$ cat src/rtl/pwm_fan_driver.sv
// Fan PWM driver: converts the signed controller output into a PWM duty that is
// ramp-limited, kick-started from standstill and only updated on period boundaries.
module pwm_fan_driver #(
   parameter int ADC_BITWIDTH = 8,
   parameter int PRESCALER    = 4,
   parameter int RAMP_STEP    = 4,
   parameter int KICK_PERIODS = 8
) (
   input  logic                          clk_i,
   input  logic                          rstn_i,
   input  logic                          enable_i,
   input  logic signed [ADC_BITWIDTH:0]  out_Val_i,
   output logic                          pwm_o,
   output logic                          period_strb_o,
   output logic [ADC_BITWIDTH-1:0]       duty_o,
   output logic [1:0]                    state_o
);

   localparam int N   = ADC_BITWIDTH;
   localparam int NP1 = N + 1;
   localparam int KW  = (KICK_PERIODS > 1) ? $clog2(KICK_PERIODS) : 1;

   localparam logic [7:0]    PRESC_MAX = 8'(PRESCALER - 1);
   localparam logic [N-1:0]  CNT_MAX   = N'((1 << N) - 2);
   localparam logic [N-1:0]  DUTY_FULL = '1;
   localparam logic [N:0]    STEP      = NP1'(RAMP_STEP);
   localparam logic [KW-1:0] KICK_LOAD = KW'(KICK_PERIODS - 1);

   typedef enum logic [1:0] {
      IDLE = 2'd0,
      RUN  = 2'd1,
      KICK = 2'd2
   } state_t;

   state_t        state_q;
   logic [7:0]    presc_q;
   logic [N-1:0]  cnt_q;
   logic [N-1:0]  duty_q;
   logic [KW-1:0] kickCnt_q;
   logic          pwm_q;
   logic          strb_q;

   logic          tick;
   logic          boundary;
   logic [N-1:0]  target;
   logic [N:0]    targetWide;
   logic [N:0]    dutyWide;
   logic [N-1:0]  effDuty;
   logic [N-1:0]  ramp_d;
   logic          pwm_d;

   // The counter stops one short of all-ones so that a full-scale duty keeps pwm high.
   assign tick       = (presc_q == PRESC_MAX);
   assign boundary   = (state_q != IDLE) && tick && (cnt_q == CNT_MAX);
   assign target     = out_Val_i[N] ? '0 : out_Val_i[N-1:0];
   assign targetWide = {1'b0, target};
   assign dutyWide   = {1'b0, duty_q};
   assign effDuty    = (state_q == KICK) ? DUTY_FULL : duty_q;
   assign pwm_d      = (state_q != IDLE) && (cnt_q < effDuty);

   // Differences are taken in N+1 bits so a step can never wrap past 0 or full scale.
   always_comb begin
      ramp_d = target;
      if (targetWide > dutyWide) begin
         if ((targetWide - dutyWide) > STEP) begin
            ramp_d = duty_q + STEP[N-1:0];
         end
      end else if ((dutyWide - targetWide) > STEP) begin
         ramp_d = duty_q - STEP[N-1:0];
      end
   end

   always_ff @(posedge clk_i or negedge rstn_i) begin
      if (!rstn_i) begin
         state_q   <= IDLE;
         presc_q   <= '0;
         cnt_q     <= '0;
         duty_q    <= '0;
         kickCnt_q <= '0;
         pwm_q     <= 1'b0;
         strb_q    <= 1'b0;
      end else if (!enable_i) begin
         state_q   <= IDLE;
         presc_q   <= '0;
         cnt_q     <= '0;
         duty_q    <= '0;
         kickCnt_q <= '0;
         pwm_q     <= 1'b0;
         strb_q    <= 1'b0;
      end else begin
         pwm_q  <= pwm_d;
         strb_q <= boundary;
         if (state_q != IDLE) begin
            presc_q <= tick ? '0 : presc_q + 8'd1;
            if (tick) begin
               cnt_q <= (cnt_q == CNT_MAX) ? '0 : cnt_q + N'(1);
            end
         end
         case (state_q)
            IDLE: begin
               state_q   <= RUN;
               presc_q   <= '0;
               cnt_q     <= '0;
               duty_q    <= '0;
               kickCnt_q <= '0;
            end
            RUN: begin
               if (boundary) begin
                  if ((duty_q == '0) && (target != '0)) begin
                     state_q   <= KICK;
                     kickCnt_q <= KICK_LOAD;
                     duty_q    <= DUTY_FULL;
                  end else begin
                     duty_q <= ramp_d;
                  end
               end
            end
            KICK: begin
               if (boundary) begin
                  if (kickCnt_q != '0) begin
                     kickCnt_q <= kickCnt_q - KW'(1);
                  end else begin
                     state_q <= RUN;
                     duty_q  <= target;
                  end
               end
            end
            default: begin
               state_q   <= IDLE;
               presc_q   <= '0;
               cnt_q     <= '0;
               duty_q    <= '0;
               kickCnt_q <= '0;
            end
         endcase
      end
   end

   assign pwm_o         = pwm_q;
   assign period_strb_o = strb_q;
   assign duty_o        = duty_q;
   assign state_o       = state_q;

endmodule

$ cat config.mk
export PLATFORM = asap7
export DESIGN_NAME = pwm_fan_driver
export DESIGN_NICKNAME = d
export VERILOG_FILES = /design/src/rtl/pwm_fan_driver.sv
export SDC_FILE = /design/constraint.sdc
export NUM_CORES = 1
export LEC_CHECK = 0
export ABC_AREA = 1
export BUFFER_PORTS_ARGS = -buffer_cell BUFx3_ASAP7_75t_R
export CORE_MARGIN = 1.2
export CORE_UTILIZATION = 45
export CORNER = BC
export CTS_BUF_LIST = BUFx8_ASAP7_75t_R BUFx16f_ASAP7_75t_R
export CTS_CLUSTER_SIZE = 8
export DETAILED_ROUTE_END_ITERATION = 6
export PLACE_DENSITY = 0.61
export SYNTH_ARGS = -nofsm -noshare
export SYNTH_HDL_FRONTEND = slang
export SYNTH_SLANG_ARGS = --single-unit
$ cat constraint.sdc
# times in ps, capacitances in fF
create_clock -name clk_i -period 370 [get_ports clk_i]
set_input_delay 74 -clock clk_i [delete_from_list [all_inputs] [get_ports clk_i]]
set_output_delay 74 -clock clk_i [all_outputs]
set_load 2 [all_outputs]
## Word level (Yosys, flattened, before mapping)

Cells that the tools add are included.

- Add/sub/neg operators: 7
- $lt $le $gt $ge: 4
- Equality and inequality tests: 11
- Muxes and demuxes: 34
- Reductions and logical operators: 14

Operator list:

| kind | number |
|---|---|
| $mux W8 | 19 |
| $gt A9 B3 Y1 const B | 2 |
| $sub A8 B8 Y9 | 2 |
| $add A8 B1 Y8 const B | 2 |
| $pmux W8 S2 | 1 |
| $mux W3 | 5 |
| $ne A3 B3 Y1 const B | 4 |
| $mux W2 | 5 |
| $ne A3 B2 Y1 const B | 3 |
| $add A8 B3 Y8 const B | 1 |
| $eq A8 B2 Y1 const B | 1 |
| $eq A8 B8 Y1 const B | 1 |
| $gt A8 B8 Y1 | 1 |
| $logic_not A8 Y1 | 1 |
| $lt A8 B8 Y1 | 1 |
| $reduce_and A4 Y1 | 2 |
| $reduce_bool A8 Y1 | 1 |
| $sub A8 B3 Y8 const B | 1 |
| $pmux W2 S3 | 1 |
| $pmux W3 S2 | 1 |
| $logic_and A1 B1 Y1 | 4 |
| $reduce_and A3 Y1 | 1 |
| $reduce_bool A3 Y1 | 1 |
| $sub A3 B1 Y3 const B | 1 |
| other kinds (7) | 8 |

- Flip-flop bits (word level): 31
- Bits of input ports: 12
- Output and inout port bits: 12
- Logic and storage cells: 77

## Logic depth before layout (Yosys ltp)

Gate-level depths: netlist (run 1).

- Depth in word-level cells: 9
- Depth in mapped cells: 18
- Mapped depth without buffers: 18

## Worst setup path after synthesis (run 1)

OpenSTA, ideal clock, no wires.

- Kind: input to register
- Start: in enable_i
- End: reg duty_q[0] (netlist: duty_o[0])
- Setup time: 15.1 ps
- Arrival: 289.5 ps
- Data required time: 354.9 ps
- Slack: 65.4 ps
- Cell stages on the path: 11
- Buffers on the path: 0
- Path through: NAND2x1 > NOR2x1 > INVx2 > NAND2x1 > NAND2x1 > NAND2x1 > NOR2x1 > AND2x2 > AO21x2 > AND2x2 > AOI21x1

- Longest elaborated chain between the ends: 2
- Elaborated cells on any way between the ends: 5
- Those cells by class: eq/ne: 3; mux: 1; reduce/logical: 1

RTL lines:

| element | line | source |
|---|---|---|
| start: declaration | 11 | `input logic enable_i,` |
| $ne A3 B3 Y1 (no line) | - |  |
| $reduce_and A3 Y1 (no line) | - |  |
| end signal: assignment | 114 | `duty_q <= ramp_d;` |
| end signal: assignment | 124 | `duty_q <= target;` |
| end: declaration | 38 | `logic [N-1:0] duty_q;` |

Several ways; a longest one is shown, not always the timed one.
A chain may end at the register's enable or synchronous reset.

## Worst setup path after layout (run 1)

- Start: reg duty_q[5] (netlist: duty_o[5])
- End: reg duty_q[0] (netlist: duty_o[0])

- Longest elaborated chain between the ends: 8
- Elaborated cells on any way between the ends: 14
- Those cells by class: add/sub: 2; order compare: 3; mux: 7; reduce/logical: 2

RTL lines:

| element | line | source |
|---|---|---|
| $sub A8 B8 Y9, on equally long branches | 68, 65 |  |
| $gt A9 B3 Y1, on equally long branches | 68, 65 |  |
| $mux W8, on equally long branches | 68, 65 |  |
| $mux W8 | 64 | `if (targetWide > dutyWide) begin` |
| $mux W8 (*) | 109 | `if ((duty_q == '0) && (target != '0)) begin` |
| $mux W8 (*) | 108 | `if (boundary) begin` |
| $pmux W8 S2 (*) | 99 | `case (state_q)` |
| $mux W8 (*) | 82 | `end else if (!enable_i) begin` |

Mark *: on every way between the ends. The rest lies on a longest branch, timed or not. The select of a mux whose other input is x is not followed.

==> out/results.md, run 1 <==
Run status
• run status: finished clean

Timing
• pin slew with the least headroom to its limit: 68.9 ps
• final worst setup slack: 52.7 ps
• Max Transition Viols Final: 0
• Setup TNS: 0 ps
• setup repair after global routing missed its margin: no
• part of the cycle the worst path needs: 85.8%
• Post-Route Skew: 2.70 ps
• highest clock rate: 3150 MHz
• Final setup violation count: 0
• worst hold slack: 44.8 ps
• endpoints failing hold: 0
• worst slew margin relative to its limit: 78.5%
• shortest clock period the worst path allows after layout: 317 ps

Yosys
• post-synthesis sequential area ratio: 21.9%
• warnings from Yosys: 1
• post-synthesis instance area: 53.6 sq um
• count of mapped cells out of synthesis: 451
• largest cells by area after synthesis: DFFASRHQNx1_ASAP7_75t_R (22%), AOI21x1_ASAP7_75t_R (8.7%), NOR2x1_ASAP7_75t_R (8.5%), OAI21x1_ASAP7_75t_R (7.8%), NAND2x1_ASAP7_75t_R (7.7%)
• Syn Area/Cell: 0.119 sq um
• area share of the largest cell type after synthesis: 21.9%
• synthesis-stage register bit count: 31
• count of distinct cell types in the synthesized netlist: 38
• Synth area leader: DFFASRHQNx1_ASAP7_75t_R

Pwr
• relative contribution of combinational cells to total power: 77.6%
• switching power: 774 uW
• share of power burned in registers: 14.5%
• Clk network pwr share: 7.9%
• internal power of the cells: 663 uW
• reported leakage power: 33.9 nW
• Power Density: 23800 nW/um^2
• switching part of the total power: 53.9%
• Peak supply drop: 9.55 mV

Route
• routed length per placed instance: 1.76 um
• detailed-route wire length: 1.05 mm
• routed vias: 3901
• number of nets with antenna violations after routing: 0
• DRC violation count after routing: 0
• routed via count divided by cell count: 6.53
• number of DRC markers after the initial detailed-route iteration: 50
• count of TritonRoute iterations in the first routing pass: 4

Critical path
• launching instance or port of the critical path: duty_o[5]$_DFFE_PN0P_
• r2r endpoint: duty_o[0]$_DFFE_PN0P_
• kind of end point of the critical path: flip-flop
• startpoint of the worst register-to-register path: duty_o[5]$_DFFE_PN0P_
• number of cells on the worst reg-to-reg path: 14
• Worst EP arrival: 340 ps
• type of the setup path with the least slack: flip-flop to flip-flop
• reg-to-reg setup timing slack: 53 ps
• maximum fanout along the worst path: 6
• CP startpoint kind: flip-flop
• Crit path required time: 392 ps

Place
• final estimated routing congestion in global placement: 0.589
• Final HPWL DP: 899 um
• Cell Count Post-Placement: 589
• I/O Buffers: 23
• pre-CTS worst setup slack: 20.4 ps

Global routing
• GRT Overall Usage: 7.45%
• M2 routing resource usage after global routing: 18.7%
• maximum number of pins on one net before global-route repair: 32
• Most Crowded Layer GR: M2
• remaining global-route overflow: 0
• number of global-route vias before repair: 3614
• global-route track usage on M3: 14.5%
• global-route wire length before repair: 1.73 mm
• M4 GRT Util: 1.49%

Cells and area
• commonest non-fill, non-tap cells in the layout: INVx1_ASAP7_75t_R (59), NOR2x1_ASAP7_75t_R (52), NAND2x1_ASAP7_75t_R (47)
• Core Util, Final: 52.9%
• Layout Nets: 530
• Layout Area Growth over Synthesis: 12.9%
• most common library cell in the layout ignoring fill and taps: INVx1_ASAP7_75t_R
• Non-Filler Instances: 597
• fraction of layout instances using a drive strength above 1: 27.7%
• number of antenna cells inserted: 0

CTS
• number of buffers inserted for hold repair after clock tree synthesis: 0
• clock edge transition at the registers on the reported setup and hold paths: 12 ps
• quantity of gates resized following cts: 0
• library cell used as clock root buffer: BUFx8_ASAP7_75t_R
• TritonCTS clock tree: done
• CTS sink cnt: 31
• Setup Buffers After CTS: 0
• clock insertion delay at the later pin of the skew report: 37 ps
• Num CTS Buffers: 5
• Clock Path Buffers: 2
• level count of the clock H-tree: 2

Run
• max-capacitance violation count: 0

Die
• FP Rows: 39
• vertical die dimension: 13.3 um
• core box area: 114 sq um
• Die W: 13.3 um
• die area: 177 sq um
• count of pins on the block boundary: 24
• initial core utilization: 46.9%

Hold path
• class of the most critical hold timing path: input port to asynchronous set/reset pin

## kinds of logic (layout without fill, tap and decap cells)
logic type / Yosys count / after routing / share of synthesized area, %
other: 1 / 31 / 0.0816
and+or+nand+nor: 190 / 190 / 36.8
AOI/OAI and AO/OA: 125 / 125 / 25.7
buffers and inverters: 84 / 122 / 9.44
xor gates and xnor gates: 20 / 20 / 5.99
DFF: 31 / 31 / 21.9
## synth_stat cells
| cell type | number |
|---|---|
| AO21x2_ASAP7_75t_R | 1 |
| OAI21x1_ASAP7_75t_R | 36 |
| INVx8_ASAP7_75t_R | 1 |
| AND3x1_ASAP7_75t_R | 31 |
| OA211x2_ASAP7_75t_R | 1 |
| INVx2_ASAP7_75t_R | 9 |
| OA21x2_ASAP7_75t_R | 17 |
| AND4x1_ASAP7_75t_R | 2 |
| NAND2x2_ASAP7_75t_R | 15 |
| NAND3x1_ASAP7_75t_R | 9 |
| AOI22x1_ASAP7_75t_R | 3 |
| NOR2x1_ASAP7_75t_R | 52 |
| AO21x1_ASAP7_75t_R | 24 |
| NAND3x2_ASAP7_75t_R | 3 |
| BUFx3_ASAP7_75t_R | 3 |
| OAI22x1_ASAP7_75t_R | 1 |
| AO221x1_ASAP7_75t_R | 1 |
| NOR3x1_ASAP7_75t_R | 4 |
| AO22x1_ASAP7_75t_R | 1 |
| INVx5_ASAP7_75t_R | 1 |
| NOR3x2_ASAP7_75t_R | 1 |
| NOR2x2_ASAP7_75t_R | 7 |
| NAND2x1_ASAP7_75t_R | 47 |
| INVx4_ASAP7_75t_R | 1 |
| BUFx12f_ASAP7_75t_R | 2 |
| AOI21x1_ASAP7_75t_R | 40 |
| XOR2x2_ASAP7_75t_R | 20 |
| AND2x2_ASAP7_75t_R | 15 |
| BUFx2_ASAP7_75t_R | 2 |
| DFFASRHQNx1_ASAP7_75t_R | 31 |
| OR5x1_ASAP7_75t_R | 1 |
| OR2x2_ASAP7_75t_R | 1 |
| OR3x1_ASAP7_75t_R | 1 |
| OR4x1_ASAP7_75t_R | 1 |
| TIEHIx1_ASAP7_75t_R | 1 |
| INVx1_ASAP7_75t_R | 58 |
| INVx3_ASAP7_75t_R | 4 |
| BUFx6f_ASAP7_75t_R | 3 |
## state kept, by name, indices dropped and copies added (netlist names)
signal and cells:
presc_q 8, state_o 2, period_strb_o 1, duty_o 8, kickCnt_q 3, pwm_o 1, cnt_q 8
## layer usage
metal / part of all wire [%] / wire length [um]
M2: 44 / 458
M3: 48 / 508
M4: 5.6 / 59
M5: 2.1 / 22
M6: 0 / 0
M7: 0 / 0
## final cells by class
class | instances | area (sq um)
Clock buffer | 5 | 0.875
Clock inverter | 3 | 0.190
Fill cell | 655 | 53.8
Inverter | 74 | 3.69
Multi-Input combinational cell | 335 | 36.7
Sequential cell | 31 | 11.8
Tap cell | 78 | 2.27
Tie cell | 31 | 1.36
Timing Repair Buffer | 40 | 3.62
## power groups by stage
stage,combinational [mW],clock [mW],sequential [mW]
finish,1.12,0.114,0.208
global route,1.17,0.119,0.212
CTS,1.12,0.115,0.209
detailed placement,1.12,0,0.211
global placement,1.11,0,0.210
floorplan,1.01,0,0.184
## stage by stage
stage / cell area, sq um / total power [mW]
after detailed placement: 59.4 / 1.33
after floorplan: 54.9 / 1.20
after global routing: 60.5 / 1.50
final: 60.5 / 1.44
after CTS: 60.5 / 1.45
after global placement: 59.4 / 1.32
## how the worst max path moves through the flow
stage,to,slack [ps],depth (start not counted)
after floorplan,duty_o[0]$_DFFE_PN0P_,65,11
after global placement,duty_o[1]$_DFFE_PN0P_,24,15
after detailed placement,duty_o[0]$_DFFE_PN0P_,20,15
after CTS,duty_o[0]$_DFFE_PN0P_,54,14
after global routing,duty_o[0]$_DFFE_PN0P_,41,14
final,duty_o[0]$_DFFE_PN0P_,53,14
## critical path: stages, from the launching register on
cell and delay (ps):
DFFASRHQNx1_ASAP7_75t_R 63, INVx4_ASAP7_75t_R 17, OAI21x1_ASAP7_75t_R 20, NAND2x2_ASAP7_75t_R 24, NOR2x2_ASAP7_75t_R 18, AOI21x1_ASAP7_75t_R 13
OAI21x1_ASAP7_75t_R 13, XOR2x2_ASAP7_75t_R 24, NAND2x2_ASAP7_75t_R 10, NOR2x2_ASAP7_75t_R 14, NAND2x2_ASAP7_75t_R 15, NAND2x2_ASAP7_75t_R 14
AO21x2_ASAP7_75t_R 26, AND2x2_ASAP7_75t_R 18, AOI21x1_ASAP7_75t_R 8
(Power assumes the default switching activity.)
==> inputs of run 2 (changes only) <==
--- a/config.mk
+++ b/config.mk
@@ -13,7 +13,9 @@
 export CTS_BUF_LIST = BUFx8_ASAP7_75t_R BUFx16f_ASAP7_75t_R
 export CTS_CLUSTER_SIZE = 8
 export DETAILED_ROUTE_END_ITERATION = 6
-export PLACE_DENSITY = 0.61
+export PLACE_DENSITY = 0.63
+export SETUP_SLACK_MARGIN = 50.0
+export SKIP_LAST_GASP = 1
 export SYNTH_ARGS = -nofsm -noshare
 export SYNTH_HDL_FRONTEND = slang
 export SYNTH_SLANG_ARGS = --single-unit
==> constraint.sdc (replaced) <==
# times in ps, capacitances in fF
create_clock -name clk_i -period 259 [get_ports clk_i]
set_input_delay 51.8 -clock clk_i [delete_from_list [all_inputs] [get_ports clk_i]]
set_output_delay 51.8 -clock clk_i [all_outputs]
set_load 2 [all_outputs]
==> run 2 against run 1 <==
Effect of this change: the flow now finishes with violations (negative setup slack); clock power grew 48%; maximum frequency up 14%; non-clock buffer count is 109 higher; clock-buffer cell count did not move; hold slack got worse by 24 ps; critical path depth rose by 3; routed wire length grew 13%; cell count is 18% higher; sequential share of layout area down 3.5 points; setup slack lost 72 ps; clock skew up 0.058 ps; critical endpoint is now duty_o[2]$_DFFE_PN0P_.
==> out/results.md, run 2 (synthesized netlist as in run 1, its figures left out) <==
Die
• Die W: 13.3 um, unchanged
• initial core utilization: 46.9%, unchanged
• die area: 177 sq um, unchanged
• count of pins on the block boundary: 24, unchanged
• vertical die dimension: 13.3 um, unchanged
• core box area: 114 sq um, unchanged
• FP Rows: 39, unchanged

Critical path
• number of cells on the worst reg-to-reg path: 17, was 14
• r2r endpoint: duty_o[2]$_DFFE_PN0P_, was duty_o[0]$_DFFE_PN0P_
• CP startpoint kind: flip-flop, unchanged
• kind of end point of the critical path: flip-flop, unchanged
• reg-to-reg setup timing slack: -19 ps, was 53 ps
• launching instance or port of the critical path: duty_o[2]$_DFFE_PN0P_, was duty_o[5]$_DFFE_PN0P_
• type of the setup path with the least slack: flip-flop to flip-flop, unchanged
• startpoint of the worst register-to-register path: duty_o[2]$_DFFE_PN0P_, was duty_o[5]$_DFFE_PN0P_
• Crit path required time: 282 ps, was 392 ps
• end point of the critical path: duty_o[2]$_DFFE_PN0P_, was duty_o[0]$_DFFE_PN0P_
• maximum fanout along the worst path: 4, was 6
• Worst EP arrival: 301 ps, was 340 ps

CTS
• CTS sink cnt: 31, unchanged
• Clock Path Buffers: 2, unchanged
• number of buffers inserted for hold repair after clock tree synthesis: 0, unchanged
• library cell used as clock root buffer: BUFx8_ASAP7_75t_R, unchanged
• Num CTS Buffers: 5, unchanged
• clock insertion delay at the later pin of the skew report: 37 ps, about the same
• level count of the clock H-tree: 2, unchanged
• clock edge transition at the registers on the reported setup and hold paths: 13 ps, was 12 ps
• TritonCTS clock tree: done, unchanged

Global routing
• global-route wire length before repair: 1.91 mm, was 1.73 mm
• number of global-route vias before repair: 4041, was 3614
• maximum number of pins on one net before global-route repair: 32, unchanged
• remaining global-route overflow: 0, unchanged
• GRT Overall Usage: 8.15%, was 7.45%

Timing
• Setup TNS: -143 ps, was 0 ps
• Post-Route Skew: 2.76 ps, was 2.70 ps
• pin slew with the least headroom to its limit: 75.7 ps, was 68.9 ps
• endpoints failing hold: 0, unchanged
• Final setup violation count: 8, was 0
• part of the cycle the worst path needs: 108%, was 85.8%
• Max Transition Viols Final: 0, unchanged
• final worst setup slack: -19.5 ps, was 52.7 ps
• highest clock rate: 3590 MHz, was 3150 MHz
• worst hold slack: 21.0 ps, was 44.8 ps
• worst slew margin relative to its limit: 76.4%, was 78.5%
• shortest clock period the worst path allows after layout: 278 ps, was 317 ps
• setup repair after global routing missed its margin: yes, was no

Pwr
• switching part of the total power: 48.6%, was 53.9%
• share of power burned in registers: 10.4%, was 14.5%
• reported leakage power: 47.5 nW, was 33.9 nW
• Clk network pwr share: 6.7%, was 7.9%
• Power, Total: 2.54 mW, was 1.44 mW
• switching power: 1.24 mW, was 774 uW
• relative contribution of combinational cells to total power: 83.0%, was 77.6%
• Peak supply drop: 14.3 mV, was 9.55 mV
• Power Density: 34500 nW/um^2, was 23800 nW/um^2
• internal power of the cells: 1.31 mW, was 663 uW

Route
• count of TritonRoute iterations in the first routing pass: 2, was 4
• routed length per placed instance: 1.68 um, was 1.76 um
• DRC violation count after routing: 0, unchanged
• detailed-route wire length: 1.19 mm, was 1.05 mm
• number of nets with antenna violations after routing: 0, unchanged
• number of DRC markers after the initial detailed-route iteration: 70, was 50
• routed vias: 4359, was 3901
• routed via count divided by cell count: 6.17, was 6.53

Place
• Final HPWL DP: 960 um, was 899 um
• DP Area: 66.7 sq um, was 59.4 sq um
• final estimated routing congestion in global placement: 0.555, was 0.589
• I/O Buffers: 23, unchanged
• Cell Count Post-Placement: 660, was 589
• pre-CTS worst setup slack: -41.9 ps, was 20.4 ps

Cells and area
• # fillers: 608, was 655
• Sequential cell area: 11.8 sq um, unchanged
• Core Util, Final: 64.4%, was 52.9%
• Non-Filler Instances: 707, was 597
• Layout Nets: 640, was 530
• area of all placed cells without fillers: 73.7 sq um, was 60.5 sq um
• number of antenna cells inserted: 0, unchanged
• Layout Area Growth over Synthesis: 37.5%, was 12.9%
• commonest non-fill, non-tap cells in the layout: BUFx3_ASAP7_75t_R (124), INVx1_ASAP7_75t_R (47), NOR2x1_ASAP7_75t_R (45), was INVx1_ASAP7_75t_R (59), NOR2x1_ASAP7_75t_R (52), NAND2x1_ASAP7_75t_R (47)
• fraction of layout instances using a drive strength above 1: 45.6%, was 27.7%
• combined area of the multi-input logic cells: 38.5 sq um, was 36.7 sq um
• most common library cell in the layout ignoring fill and taps: BUFx3_ASAP7_75t_R, was INVx1_ASAP7_75t_R

Run status
• violations in the final reports: negative setup slack
• run status: finished, violations left, was finished clean

Hold path
• class of the most critical hold timing path: input port to asynchronous set/reset pin, unchanged

Run
• max-capacitance violation count: 0, unchanged

run 2: critical path: stages (launching register included):
cell                     delay [ps]
DFFASRHQNx1_ASAP7_75t_R          45
BUFx6f_ASAP7_75t_R               19
INVx8_ASAP7_75t_R                 5
OAI21x1_ASAP7_75t_R              15
INVx3_ASAP7_75t_R                16
BUFx3_ASAP7_75t_R                16
AOI21x1_ASAP7_75t_R               7
AOI21x1_ASAP7_75t_R              17
NOR2x1_ASAP7_75t_R               11
NOR2x1_ASAP7_75t_R               13
NAND2x2_ASAP7_75t_R              11
NOR3x2_ASAP7_75t_R               15
NAND2x2_ASAP7_75t_R              10
NAND2x2_ASAP7_75t_R              12
BUFx3_ASAP7_75t_R                16
AND2x4_ASAP7_75t_R               13
OAI21x1_ASAP7_75t_R               8
AOI22x1_ASAP7_75t_R              11
run 2: per-layer routing:
metal | global-route usage, % | vias to the layer above | wire [um] | part of all wire [%]
M1 | - | 1777 | - | -
M2 | 19.9 | 2394 | 486 | 41
M3 | 16.9 | 172 | 607 | 51
M4 | 1.57 | 16 | 81 | 6.8
M5 | 0.958 | 0 | 12 | 1.0
M6 | 0 | 0 | 0 | 0
M7 | 0 | - | 0 | 0
run 2: final cells by class:
type	instances	share of cell area (%)
inverter	74	5.42
sequential	31	16.0
tap	78	3.09
clock inverter	3	0.317
tie	31	1.84
clock buffer	5	1.19
timing repair buffer	149	19.8
multi-input combinational	335	52.3
timing repair inverter	1	0.0990
run 2: repair_timing:
item | CTS | global route
gates resized for setup | 30 | 23
pin swaps | 25 | 32
setup buffers | 23 | 15
setup endpoints to repair | 20 | 24
gates cloned | 1 | 0
run 2: power by group through the flow:
| stage | sequential (mW) | clock [mW] | combinational [mW] |
|---|---|---|---|
| 3_5_place_dp | 0.269 | 0 | 1.87 |
| 6_report | 0.264 | 0.169 | 2.11 |
| 4_1_cts | 0.265 | 0.172 | 2.02 |
| 2_1_floorplan | 0.263 | 0 | 1.48 |
| 5_1_grt | 0.267 | 0.178 | 2.19 |
| 3_3_place_gp | 0.269 | 0 | 1.86 |
run 2: worst min-delay path by stage:
stage,to,cells past startpoint,start,slack [ps]
5_1_grt,presc_q[7]$_DFF_PN0_,1,rstn_i,23
2_1_floorplan,cnt_q[0]$_DFFE_PN0P_,0,rstn_i,35
3_5_place_dp,kickCnt_q[1]$_DFFE_PN0P_,1,kickCnt_q[1]$_DFFE_PN0P_,44
4_1_cts,presc_q[7]$_DFF_PN0_,1,rstn_i,24
3_3_place_gp,kickCnt_q[1]$_DFFE_PN0P_,1,kickCnt_q[1]$_DFFE_PN0P_,44
6_report,presc_q[7]$_DFF_PN0_,1,rstn_i,21
==> inputs of run 3 (changes only) <==
--- a/config.mk
+++ b/config.mk
@@ -5,7 +5,7 @@
 export SDC_FILE = /design/constraint.sdc
 export NUM_CORES = 1
 export LEC_CHECK = 0
-export ABC_AREA = 1
+export ABC_AREA = 0
 export BUFFER_PORTS_ARGS = -buffer_cell BUFx3_ASAP7_75t_R
 export CORE_MARGIN = 1.2
 export CORE_UTILIZATION = 45
==> run 3 against run 2 <==
Effect of this change: the run still ends with negative setup slack unresolved; setup slack got worse by 24 ps; clock skew down 0.89 ps; clock power about the same; global-route usage up 0.64 points; hold slack improved by 1.0 ps; die area is 6.8% lower; flip-flop and latch count stayed put; core utilization is 1.7 points lower; largest cell class unchanged; largest power group unchanged; highest routed layer unchanged.
==> out/results.md, run 3 <==
Run status
• run status: finished, violations left, unchanged
• violations in the final reports: negative setup slack, unchanged

Timing
• Final setup violation count: 8, unchanged
• shortest clock period the worst path allows after layout: 303 ps, was 278 ps
• endpoints failing hold: 0, unchanged
• setup repair after global routing missed its margin: yes, unchanged
• final worst setup slack: -43.8 ps, was -19.5 ps
• part of the cycle the worst path needs: 117%, was 108%
• Post-Route Skew: 1.86 ps, was 2.76 ps
• highest clock rate: 3300 MHz, was 3590 MHz
• worst hold slack: 22.0 ps, was 21.0 ps
• pin slew with the least headroom to its limit: 77.6 ps, was 75.7 ps
• worst slew margin relative to its limit: 75.8%, was 76.4%
• Max Transition Viols Final: 0, unchanged

Die
• die area: 165 sq um, was 177 sq um
• FP Rows: 38, was 39
• core box area: 106 sq um, was 114 sq um
• initial core utilization: 46.2%, was 46.9%
• vertical die dimension: 12.8 um, was 13.3 um
• count of pins on the block boundary: 24, unchanged
• Die W: 12.8 um, was 13.3 um

Place
• final estimated routing congestion in global placement: 0.609, was 0.555
• DP Area: 62.7 sq um, was 66.7 sq um
• Cell Count Post-Placement: 610, was 660
• Final HPWL DP: 932 um, was 960 um
• I/O Buffers: 23, unchanged

Critical path
• kind of end point of the critical path: flip-flop, unchanged
• CP startpoint kind: flip-flop, unchanged
• number of cells on the worst reg-to-reg path: 10, was 17
• reg-to-reg setup timing slack: -44 ps, was -19 ps
• Slowest Stage Delay on Critical Path: 53 ps, was 45 ps
• CP top delay family: compound AO/OA/AOI/OAI gates, was simple AND/OR/NAND/NOR gates
• Worst EP arrival: 335 ps, was 301 ps
• type of the setup path with the least slack: flip-flop to flip-flop, unchanged
• Critical Path, Cell by Cell: BUFx3, OR5x1, OA211x2, OAI22x1, XOR2x2, OR5x1, OA21x2, OA211x2, OR2x2, OA211x2, was BUFx6f, INVx8, OAI21x1, INVx3, BUFx3, AOI21x1, AOI21x1, NOR2x1, NOR2x1, NAND2x2, NOR3x2, NAND2x2, NAND2x2, BUFx3, AND2x4, OAI21x1, AOI22x1
• r2r endpoint: duty_o[3]$_DFFE_PN0P_, was duty_o[2]$_DFFE_PN0P_
• Crit path required time: 291 ps, was 282 ps
• launching instance or port of the critical path: duty_o[3]$_DFFE_PN0P_, was duty_o[2]$_DFFE_PN0P_
• slowest stage cell, crit path: DFFASRHQNx1_ASAP7_75t_R, unchanged
• Bufs and invs on worst path: 1, was 5
• library cell appearing most often on the critical path: OA211x2_ASAP7_75t_R, was NAND2x2_ASAP7_75t_R
• startpoint of the worst register-to-register path: duty_o[3]$_DFFE_PN0P_, was duty_o[2]$_DFFE_PN0P_
• maximum fanout along the worst path: 5, was 4

Route
• count of TritonRoute iterations in the first routing pass: 4, was 2
• M4 Routed Length: 104 um, was 81 um
• routed via count divided by cell count: 6.96, was 6.17
• DRC violation count after routing: 0, unchanged
• routed vias: 4494, was 4359
• routed length per placed instance: 1.85 um, was 1.68 um
• M2 layer wirelength in the final routing: 495 um, was 486 um
• WL M3: 584 um, was 607 um
• number of nets with antenna violations after routing: 0, unchanged
• number of DRC markers after the initial detailed-route iteration: 115, was 70
• detailed-route wire length: 1.19 mm, about the same

CTS
• level count of the clock H-tree: 2, unchanged
• CTS sink cnt: 31, unchanged
• Clock Path Buffers: 2, unchanged
• number of buffers inserted for hold repair after clock tree synthesis: 0, unchanged
• TritonCTS clock tree: done, unchanged
• library cell used as clock root buffer: BUFx8_ASAP7_75t_R, unchanged
• Num CTS Buffers: 5, unchanged
• clock edge transition at the registers on the reported setup and hold paths: 12 ps, was 13 ps
• clock insertion delay at the later pin of the skew report: 36 ps, was 37 ps

Cells and area
• # fillers: 588, was 608
• Layout Area Growth over Synthesis: 35.8%, was 37.5%
• Layout Nets: 581, was 640
• fraction of layout instances using a drive strength above 1: 52.5%, was 45.6%
• combined area of the multi-input logic cells: 34.5 sq um, was 38.5 sq um
• Non-Filler Instances: 646, was 707
• Core Util, Final: 62.7%, was 64.4%
• area of all placed cells without fillers: 66.7 sq um, was 73.7 sq um
• number of antenna cells inserted: 0, unchanged
• commonest non-fill, non-tap cells in the layout: BUFx3_ASAP7_75t_R (142), DFFASRHQNx1_ASAP7_75t_R (31), TIEHIx1_ASAP7_75t_R (31), was BUFx3_ASAP7_75t_R (124), INVx1_ASAP7_75t_R (47), NOR2x1_ASAP7_75t_R (45)
• most common library cell in the layout ignoring fill and taps: BUFx3_ASAP7_75t_R, unchanged
• Sequential cell area: 11.8 sq um, unchanged

Yosys
• count of distinct cell types in the synthesized netlist: 40, was 38
• synthesis-stage register bit count: 31, unchanged
• area share of the largest cell type after synthesis: 23.9%, was 21.9%
• post-synthesis async set-or-reset flop share: 100%, unchanged
• Syn Area/Cell: 0.122 sq um, was 0.119 sq um
• Primary FF master, synth: DFFASRHQNx1_ASAP7_75t_R, unchanged
• post-synthesis sequential area ratio: 23.9%, was 21.9%
• largest cells by area after synthesis: DFFASRHQNx1_ASAP7_75t_R (24%), NAND2x1_ASAP7_75t_R (5.7%), OR3x1_ASAP7_75t_R (5.2%), AO21x1_ASAP7_75t_R (4.8%), XNOR2x2_ASAP7_75t_R (4.6%), was DFFASRHQNx1_ASAP7_75t_R (22%), AOI21x1_ASAP7_75t_R (8.7%), NOR2x1_ASAP7_75t_R (8.5%), OAI21x1_ASAP7_75t_R (7.8%), NAND2x1_ASAP7_75t_R (7.7%)
• count of mapped cells out of synthesis: 404, was 451
• commonest cells in the synthesized netlist: NAND2x1_ASAP7_75t_R (32), DFFASRHQNx1_ASAP7_75t_R (31), INVx1_ASAP7_75t_R (31), OR3x1_ASAP7_75t_R (29), AO21x1_ASAP7_75t_R (27), was INVx1_ASAP7_75t_R (58), NOR2x1_ASAP7_75t_R (52), NAND2x1_ASAP7_75t_R (47), AOI21x1_ASAP7_75t_R (40), OAI21x1_ASAP7_75t_R (36)
• Synth area leader: DFFASRHQNx1_ASAP7_75t_R, unchanged
• cell with the most instances after synthesis: NAND2x1_ASAP7_75t_R, was INVx1_ASAP7_75t_R
• post-synthesis instance area: 49.1 sq um, was 53.6 sq um
• warnings from Yosys: 1, unchanged

Run
• max-capacitance violation count: 0, unchanged

Pwr
• Power Density: 26800 nW/um^2, was 34500 nW/um^2
• reported leakage power: 44.9 nW, was 47.5 nW
• Peak supply drop: 10.0 mV, was 14.3 mV

Global routing
• remaining global-route overflow: 0, unchanged
• GRT Overall Usage: 8.79%, was 8.15%
• global-route wire length before repair: 1.92 mm, was 1.91 mm
• number of global-route vias before repair: 4015, was 4041
• maximum number of pins on one net before global-route repair: 32, unchanged

Hold path
• class of the most critical hold timing path: input port to asynchronous set/reset pin, unchanged

[run 3: cell count changes in the layout (fill, tap and decap cells not counted), sizes merged, moves of 10 or more]
| cell | previous run | this run |
|---|---|---|
| XOR2 | 20 | 6 |
| AND3 | 31 | 21 |
| XNOR2 | 0 | 15 |
| NOR2 | 59 | 12 |
| OA211 | 1 | 17 |
| INV | 78 | 36 |
| AND4 | 2 | 12 |
| NAND2 | 62 | 32 |
| MAJ | 0 | 11 |
| OAI21 | 36 | 10 |
| OR3 | 1 | 29 |
| AOI21 | 40 | 7 |
| OR2 | 1 | 18 |
[run 3: metal layers]
layer,vias up,global-route usage [%],share of wire [%]
M7,-,0,0
M6,0,0,0
M5,0,0.818,0.67
M4,17,1.66,8.7
M3,238,17.5,49
M2,2486,22.6,41
M1,1753,-,-
[run 3: per-stage QoR]
step / setup slack [ps] / setup TNS [ps] / power, mW
floorplan: -38.5 / -256 / 1.20
global placement: -52.1 / -398 / 1.52
detailed placement: -53.4 / -413 / 1.53
CTS: -41.0 / -314 / 1.76
global route: -50.1 / -384 / 1.85
finish: -43.8 / -333 / 1.79
[run 3: layout make-up]
type	count	area share [%]
Multi-Input combinational cell	313	51.7
Clock inverter	3	0.350
Sequential cell	31	17.6
Tap cell	76	3.32
Timing Repair Buffer	154	21.2
Clock buffer	5	1.31
Tie cell	31	2.03
Inverter	33	2.47
[run 3: worst max-delay path by stage]
stage | end | depth (start not counted)
floorplan | duty_o[3]$_DFFE_PN0P_ | 11
global placement | duty_o[3]$_DFFE_PN0P_ | 11
detailed placement | duty_o[6]$_DFFE_PN0P_ | 11
CTS | duty_o[6]$_DFFE_PN0P_ | 11
global route | duty_o[3]$_DFFE_PN0P_ | 12
finish | duty_o[3]$_DFFE_PN0P_ | 10
[run 3: cell families (layout without fill, tap and decap cells)]
family | count (synthesis) | after routing | share of synthesized area (%)
simple gates | 166 | 166 | 31.5
fa+ha+maj | 11 | 11 | 2.94
flops | 31 | 31 | 23.9
buf+inv | 59 | 195 | 7.45
xor+xnor | 21 | 21 | 6.88
other cells | 1 | 31 | 0.0890
compound gates | 115 | 115 | 27.3
[run 3: what timing repair did]
item,in CTS,in global routing
resized for setup,9,3
endpoints found under the setup margin,20,21
pin swaps,15,16
gates cloned,0,0
setup buffers,19,9
[run 3: power breakdown]
group	total, mW	internal, mW	switching (mW)
clock network	0.168	0.0931	0.0750
registers	0.207	0.173	0.0344
logic	1.41	0.791	0.621
